--- src/rtl/host_arb2.sv ---
// Two-requester round-robin arbiter sharing one host-bus slave.
// Each requester owns a one-deep command slot. At most one read is outstanding, and a timeout guard releases the bus.
module host_arb2 #(
   parameter int              AW         = 32,
   parameter int              DW         = 32,
   parameter int              RD_TIMEOUT = 64,
   parameter logic [DW-1:0]   TO_DATA    = 'hDEAD_DEAD
) (
   input  logic          clk,
   input  logic          rst_n,
   input  logic          m0_cmd_vld,
   input  logic [AW-1:0] m0_addr,
   input  logic [DW-1:0] m0_data_w,
   input  logic          m0_rw,
   output logic          m0_busy,
   output logic [DW-1:0] m0_data_r,
   output logic          m0_rd_vld,
   input  logic          m1_cmd_vld,
   input  logic [AW-1:0] m1_addr,
   input  logic [DW-1:0] m1_data_w,
   input  logic          m1_rw,
   output logic          m1_busy,
   output logic [DW-1:0] m1_data_r,
   output logic          m1_rd_vld,
   output logic          s_cmd_vld,
   output logic [AW-1:0] s_addr,
   output logic [DW-1:0] s_data_w,
   output logic          s_rw,
   input  logic [DW-1:0] s_data_r,
   input  logic          s_rd_vld,
   input  logic          err_clr,
   output logic          drop_err,
   output logic          to_err
);

   localparam int            CW      = $clog2(RD_TIMEOUT);
   localparam logic [CW-1:0] TO_LAST = CW'(RD_TIMEOUT - 1);

   typedef enum logic [1:0] {IDLE, ISSUE, WAIT_RD} state_t;

   state_t        state_q, state_d;
   logic          grant_q, grant_d;
   logic [CW-1:0] cnt_q, cnt_d;
   logic          issue, to_hit;
   logic [1:0]    free, ret;
   logic [DW-1:0] ret_data;

   logic [1:0]    cmd_vld, accept, drop, busy_q, rd_vld_q;
   logic [AW-1:0] cmd_addr [2];
   logic [DW-1:0] cmd_data [2];
   logic [1:0]    cmd_rw;
   logic [AW-1:0] slot_addr [2];
   logic [DW-1:0] slot_data [2];
   logic [1:0]    slot_rw;
   logic [DW-1:0] data_r_q [2];

   assign cmd_vld     = {m1_cmd_vld, m0_cmd_vld};
   assign cmd_addr[0] = m0_addr;
   assign cmd_addr[1] = m1_addr;
   assign cmd_data[0] = m0_data_w;
   assign cmd_data[1] = m1_data_w;
   assign cmd_rw      = {m1_rw, m0_rw};
   // A strobe against an occupied slot is dropped even if the slot frees on this edge.
   assign accept      = cmd_vld & ~busy_q;
   assign drop        = cmd_vld & busy_q;

   assign m0_busy   = busy_q[0];
   assign m1_busy   = busy_q[1];
   assign m0_rd_vld = rd_vld_q[0];
   assign m1_rd_vld = rd_vld_q[1];
   assign m0_data_r = data_r_q[0];
   assign m1_data_r = data_r_q[1];

   always_comb begin
      // NOTE: every output of this block gets a default first so no path can infer a latch.
      state_d  = state_q;
      grant_d  = grant_q;
      cnt_d    = cnt_q;
      issue    = 1'b0;
      free     = 2'b00;
      ret      = 2'b00;
      ret_data = s_data_r;
      to_hit   = 1'b0;
      case (state_q)
         IDLE: begin
            if (|busy_q) begin
               grant_d = (&busy_q) ? ~grant_q : busy_q[1];
               issue   = 1'b1;
               state_d = ISSUE;
            end
         end
         ISSUE: begin
            cnt_d = '0;
            if (slot_rw[grant_q]) begin
               free[grant_q] = 1'b1;
               state_d       = IDLE;
            end else begin
               state_d = WAIT_RD;
            end
         end
         WAIT_RD: begin
            cnt_d = cnt_q + CW'(1);
            if (s_rd_vld) begin
               ret[grant_q]  = 1'b1;
               free[grant_q] = 1'b1;
               state_d       = IDLE;
            end else if (cnt_q == TO_LAST) begin
               ret[grant_q]  = 1'b1;
               free[grant_q] = 1'b1;
               ret_data      = TO_DATA;
               to_hit        = 1'b1;
               state_d       = IDLE;
            end
         end
         default: state_d = IDLE;
      endcase
   end

   // NOTE: sequential state uses non-blocking assignments only, so every register samples pre-edge values.
   always_ff @(posedge clk or negedge rst_n) begin
      if (!rst_n) begin
         state_q     <= IDLE;
         grant_q     <= 1'b1;
         cnt_q       <= '0;
         busy_q      <= 2'b00;
         s_cmd_vld   <= 1'b0;
         s_addr      <= '0;
         s_data_w    <= '0;
         s_rw        <= 1'b0;
         rd_vld_q    <= 2'b00;
         data_r_q[0] <= '0;
         data_r_q[1] <= '0;
         drop_err    <= 1'b0;
         to_err      <= 1'b0;
      end else begin
         state_q   <= state_d;
         grant_q   <= grant_d;
         cnt_q     <= cnt_d;
         busy_q    <= (busy_q & ~free) | accept;
         s_cmd_vld <= issue;
         if (issue) begin
            s_addr   <= slot_addr[grant_d];
            s_data_w <= slot_data[grant_d];
            s_rw     <= slot_rw[grant_d];
         end
         rd_vld_q <= ret;
         for (int i = 0; i < 2; i++) begin
            if (ret[i]) data_r_q[i] <= ret_data;
         end
         drop_err <= (|drop) | (drop_err & ~err_clr);
         to_err   <= to_hit | (to_err & ~err_clr);
      end
   end

   // NOTE: slot payload is not reset; it is only read while busy marks it valid.
   always_ff @(posedge clk) begin
      for (int i = 0; i < 2; i++) begin
         if (accept[i]) begin
            slot_addr[i] <= cmd_addr[i];
            slot_data[i] <= cmd_data[i];
            slot_rw[i]   <= cmd_rw[i];
         end
      end
   end

endmodule

--- config.mk ---
export PLATFORM = asap7
export DESIGN_NAME = host_arb2
export DESIGN_NICKNAME = d
export VERILOG_FILES = /design/src/rtl/host_arb2.sv
export SDC_FILE = /design/constraint.sdc
export NUM_CORES = 1
export LEC_CHECK = 0
export ABC_CLOCK_PERIOD_IN_PS = 870
export BUFFER_PORTS_ARGS = -buffer_cell BUFx2_ASAP7_75t_R
export CORE_UTILIZATION = 50
export CORNER = TC
export CTS_BUF_LIST = BUFx8_ASAP7_75t_R BUFx16f_ASAP7_75t_R
export DETAILED_ROUTE_END_ITERATION = 7
export GPL_ROUTABILITY_DRIVEN = 0
export PLACE_DENSITY = 0.76
export SLEW_MARGIN = 20
export SYNTH_ARGS = -nofsm -noshare
export SYNTH_HDL_FRONTEND = slang
export SYNTH_SLANG_ARGS = --single-unit
export TNS_END_PERCENT = 20
--- constraint.sdc ---
# times in ps, capacitances in fF
create_clock -name clk -period 870 [get_ports clk]
set_clock_uncertainty 20 [all_clocks]
set_input_delay 174 -clock clk [delete_from_list [all_inputs] [get_ports clk]]
set_output_delay 174 -clock clk [all_outputs]
set_load 3 [all_outputs]
Word-level counts from Yosys, hierarchy flattened
Memory sizes are Yosys's and may differ from the RTL's. A register that Yosys moved wholly into a read port is not among the register bits.
Index checks and enable logic that the tools add are counted.
- register bits: 83
- RAM bits: 128
- input port bits: 168
- output and inout port bits: 136
- logic and storage cells: 77
- memories: 2
- memory list (name ; depth ; bits a word ; read ports ; clocked after memory_dff ; write ports ; RTL line ; source):
    slot_addr ; 2 ; 32 ; 1 ; 1 ; 2 ; 52 ; logic [AW-1:0] slot_addr [2];
    slot_data ; 2 ; 32 ; 1 ; 1 ; 2 ; 53 ; logic [DW-1:0] slot_data [2];
- add/subtract/negate cells: 1
- order comparisons: 3
- eq/ne operators: 5
- muxes and demuxes: 32
- bitwise gates (word level): 12
- reductions and logical operators: 9
- operator list (cell ; number):
    two-way mux 32 bit ; 3
    two-way mux 1 bit ; 17
    two-way mux 2 bit ; 8
    case mux 6 bit (2 select lines) ; 1
    adder 6 x 1 -> 6 bit, second input constant ; 1
    AND 2 bit ; 3
    == test 6 bit, second input constant ; 1
    case mux 2 bit (3 select lines) ; 1
    less-than comparator 1 x 2 -> 1 bit, second input constant ; 2
    NOT 2 bit ; 2
    case mux 2 bit (2 select lines) ; 1
    AND reduction 2 bit ; 2
    OR reduction 2 bit ; 2
    inequality test 3 bit, second input constant ; 1
    AND 1 bit ; 2
    == test 2 x 1 -> 1 bit, second input constant ; 1
    == test 2 bit, second input constant ; 1
    logical NOT 1 bit ; 2
    logical NOT 2 bit ; 1
    inequality test 2 bit, second input constant ; 1
    NOT 1 bit ; 2
    OR 1 bit ; 2
    OR 2 bit ; 1
    nonzero test 2 bit ; 1
    other kinds (3) ; 3

Logic depth before layout (Yosys ltp)
- depth after elaboration: 10
- gate-level depth with buffers: 8
- depth with buffers taken out: 5

Worst setup path after synthesis
Ideal clock, no wire load.
- path type: input-to-reg
- start: input s_rd_vld
- end: register data_r_q (netlist bit m0_data_r[16])
- library setup time: 28.5 ps
- data arrival time: 307.1 ps
- required time: 821.5 ps
- slack: 514.4 ps
- cell stages on the path: 6
- path buffers: 2
- cells stage by stage: INVx1 OA21x2 OR4x1 BUFx3 BUFx3 AOI22x1
- cells in the longest elaborated chain, start to end: 2
- elaborated cells on any way between the ends: 4
- classes of those cells: mux (4)
- RTL lines (item ; RTL line ; source):
    from (decl) ; 30 ; input logic s_rd_vld,
    two-way mux 32 bit / two-way mux 2 bit (equally long branches) ; 103 ; if (s_rd_vld) begin
    two-way mux 32 bit / two-way mux 2 bit (equally long branches) ; 84 ; case (state_q)
    to (signal, indexed assignment) ; 148 ; if (ret[i]) data_r_q[i] <= ret_data;
    to (decl) ; 55 ; logic [DW-1:0] data_r_q [2];
Several ways; a longest one is shown, not always the timed one.
A chain may end at the register's enable or synchronous reset.

Final worst setup path
- start: register state_q[1]
- end: register s_addr[27], read port of slot_addr
- cells in the longest elaborated chain, start to end: 2
- elaborated cells on any way between the ends: 3
- classes of those cells: mux (2); reduce/logical (1)
- RTL lines (item ; RTL line ; source):
    from (decl) ; 41 ; state_t state_q, state_d;
    from (signal assigned) ; 136 ; state_q <= state_d;
    logical NOT 2 bit * ; 84 ;
    two-way mux 1 bit ; 84 ;
    to (decl) ; 26 ; output logic [AW-1:0] s_addr,
Mark *: on every way between the ends. The rest lies on a longest branch, timed or not.

==> results.toml <==
[timing]
hold_viol_final = 0
max_slew_margin_pct = 21.40
slew_viol_final = 0
max_freq_ghz = 2.275
setup_viol = 0
holdWs_ps = 36.97
period_share_pct = 50.51
fin_crit_ps = 439.5
rsz0062_at_grt = "no"
finalSetupTns_ps = 0
tightest_slew_ps = 251.5

[route]
dr.pass1.iters = 4
drt_iter0_drc = 280
routed_via_density = 7.027
wl_mm = 3.730
drc = 0
vias = 11833
wire_per_inst_um = 2.215
final_antenna_net_count = 0

[placed_design]
port_buffers = 303
placed_area_um2 = 196.3
hpwl_mm = 2.497

[floorplan]
initial_core_util_pct = 51.05
fp.dieH_um = 20.42
core_area_um2 = 332.1
pin_count = 304
rows = 67
die_w_um = 20.42
die-area_um2 = 416.8

[setup_path]
crit_fanout = 91
r2r_end = "s_addr[27]$_DFFE_PN0P_"
critical_path_arrival_ps = 471
crit_chain = "NAND2x1 -> AO21x2 -> INVx3 -> BUFx6f -> AND2x2 -> AOI221x1"
worstRegToRegCells = 6
critPathCaptureType = "flip-flop"
crit_required_ps = 902
critPathSlowestCell = "DFFASRHQNx1"
ff2ff_setup_slack_ps = 431
crit_type = "flip-flop to flip-flop"
max_stage_delay_ps = 96
critPathLaunchType = "flip-flop"
rr_startpoint = "state_q[1]$_DFFE_PN0P_"

[power_and_ir_drop]
ir_drop_uv = 3742
power.density_nw_per_um2 = 9618
p_leak_nw = 140.2

[global_route]
grtUsageTotal_pct = 10.58
grt_max_degree = 92
grt_pass1_vias = 11212
grt.overflow.total = 0
grt_first_pass_wirelength_mm = 5.735

[final_layout]
final_layout_size_suffix_gt1_share_pct = 28.84
antenna_cells = 0
final_cell_mix = "302 x BUFx2, 192 x INVx1, 145 x DFFASRHQNx1, 145 x TIEHIx1, 140 x AO21x1"
layout-area-overhead-vs-synth_pct = 21.59
fin_nets = 1693
final_area_um2 = 206.2
layout_commonest_cell = "BUFx2"

[synthesis]
synth_cell_types = 27
syn-cell-area_um2 = 169.6
yosys_warnings = 1
ys_seq_area_share_pct = 54.77
synth_async_sr_flop_share_pct = 52.73
synthFlopType = "DFFASRHQNx1"
syn_inst = 1112
ys_ff_latch = 275
syn_avg_cell_area_um2 = 0.1525

[cts]
cts-hold-fix-buffers = 0
clkSinkCount = 275
clockBufferDepth = 3
h-tree-depth = 2
clock_latency_ps = 79
clkSlewWorstSetupHoldPaths_ps = 15
cts_made_buffers = 35
post-cts-setup-buffer-count = 0
clockRootBuffer = "BUFx8"
cts_tree = "done"
cts_resized = 0

[hold_path]
hold_path.class = "flip-flop to flip-flop"
worstHoldStart = "m0_data_r[30]$_DFFE_PN0P_"
min_to = "m0_data_r[30]$_DFFE_PN0P_"
whs_path_depth = 1

[status]
status = "complete, no violations"

[run]
drv_cap = 0
metrics by stage:
step | utilization (%) | worst slack (ps) | total power [W] | std cells
after floorplan | - | 514.4 | 0.001511 | 1256
after global placement | 59.12 | 405.5 | 0.001674 | 1618
after detailed placement | 59.12 | 402.7 | 0.001685 | 1618
after CTS | 61.66 | 469.3 | 0.001982 | 1680
after global routing | 62.08 | 427.8 | 0.002051 | 1684
final | 62.08 | 430.5 | 0.001983 | 1684
critical path: cells and delay by family (launching register included):
kind / cells / cell delay, ps
and+or+nand+nor: 2 / 97
AOI/OAI and AO/OA: 2 / 45
DFF: 1 / 96
buffers and inverters: 2 / 83
worst max path at each step:
stage                                       from                        end  slack (ps)
after global placement                  s_rd_vld  m0_data_r[27]$_DFFE_PN0P_         406
final                     state_q[1]$_DFFE_PN0P_     s_addr[27]$_DFFE_PN0P_         431
after CTS                    busy_q[0]$_DFF_PN0_                    m0_busy         469
after global routing      state_q[1]$_DFFE_PN0P_     s_addr[27]$_DFFE_PN0P_         428
after floorplan                         s_rd_vld  m0_data_r[16]$_DFFE_PN0P_         514
after detailed placement                s_rd_vld  m0_data_r[18]$_DFFE_PN0P_         403
layout make-up:
| type | count | area [um2] |
|---|---|---|
| clock buffer | 43 | 7.523 |
| clock inverter | 19 | 0.9040 |
| fill | 1725 | 126.0 |
| inverter | 177 | 7.771 |
| multi-input combinational | 571 | 62.08 |
| sequential | 275 | 92.87 |
| tap | 134 | 3.907 |
| tie | 145 | 6.342 |
| timing repair buffer | 320 | 24.77 |
registers in the layout, indices dropped and copies added, names as in the netlist, 2 cells and up:
register	count
rd_vld_q	2
cnt_q	6
m1_data_r	32
slot_data	64
m0_data_r	32
state_q	2
s_addr	32
busy_q	2
slot_addr	64
s_data_w	32
slot_rw	2
cell families after synthesis:
kind of cell           Yosys count  synth area share (%)
AND/OR/NAND/NOR                292                 15.67
AO/OA/AOI/OAI                  278                 20.83
flip-flops                     275                 54.77
buffers and inverters          265                 8.598
XOR/XNOR                         1               0.09458
other                            1               0.02580
Yosys cell counts (all sizes together), types with 3 or more instances:
library cell  number  area share [%]
AO21             141             7.3
NOR2             134             6.9
AOI22             44             3.8
OR4                6            0.36
INV              177             4.6
AND3               6            0.31
BUF               88             4.0
AOI221            65             7.8
OR3                4            0.21
NAND2              3            0.15
DFFHQN           130              22
AND2              73             3.8
DFFASRHQN        145              32
AND4              65             3.9
AO32              20             1.4
where the power goes:
group | switching [W] | total [W] | internal, W | leakage (nW)
clock network | 0.000131 | 0.000302 | 0.000171 | 10.9
logic | 0.000480 | 0.000858 | 0.000377 | 73.1
registers | 0.000133 | 0.000823 | 0.000690 | 56.2
per-layer routing:
| metal | routed length (um) | GRT usage (%) | part of all wire (%) |
|---|---|---|---|
| M4 | 506 | 4.127 | 14 |
| M6 | 2 | 0 | 0.054 |
| M5 | 165 | 2.854 | 4.4 |
| M7 | 0 | 0 | 0 |
| M2 | 1372 | 25.45 | 37 |
| M3 | 1683 | 19.84 | 45 |
No activity file was read; power rests on OpenSTA's default activity.
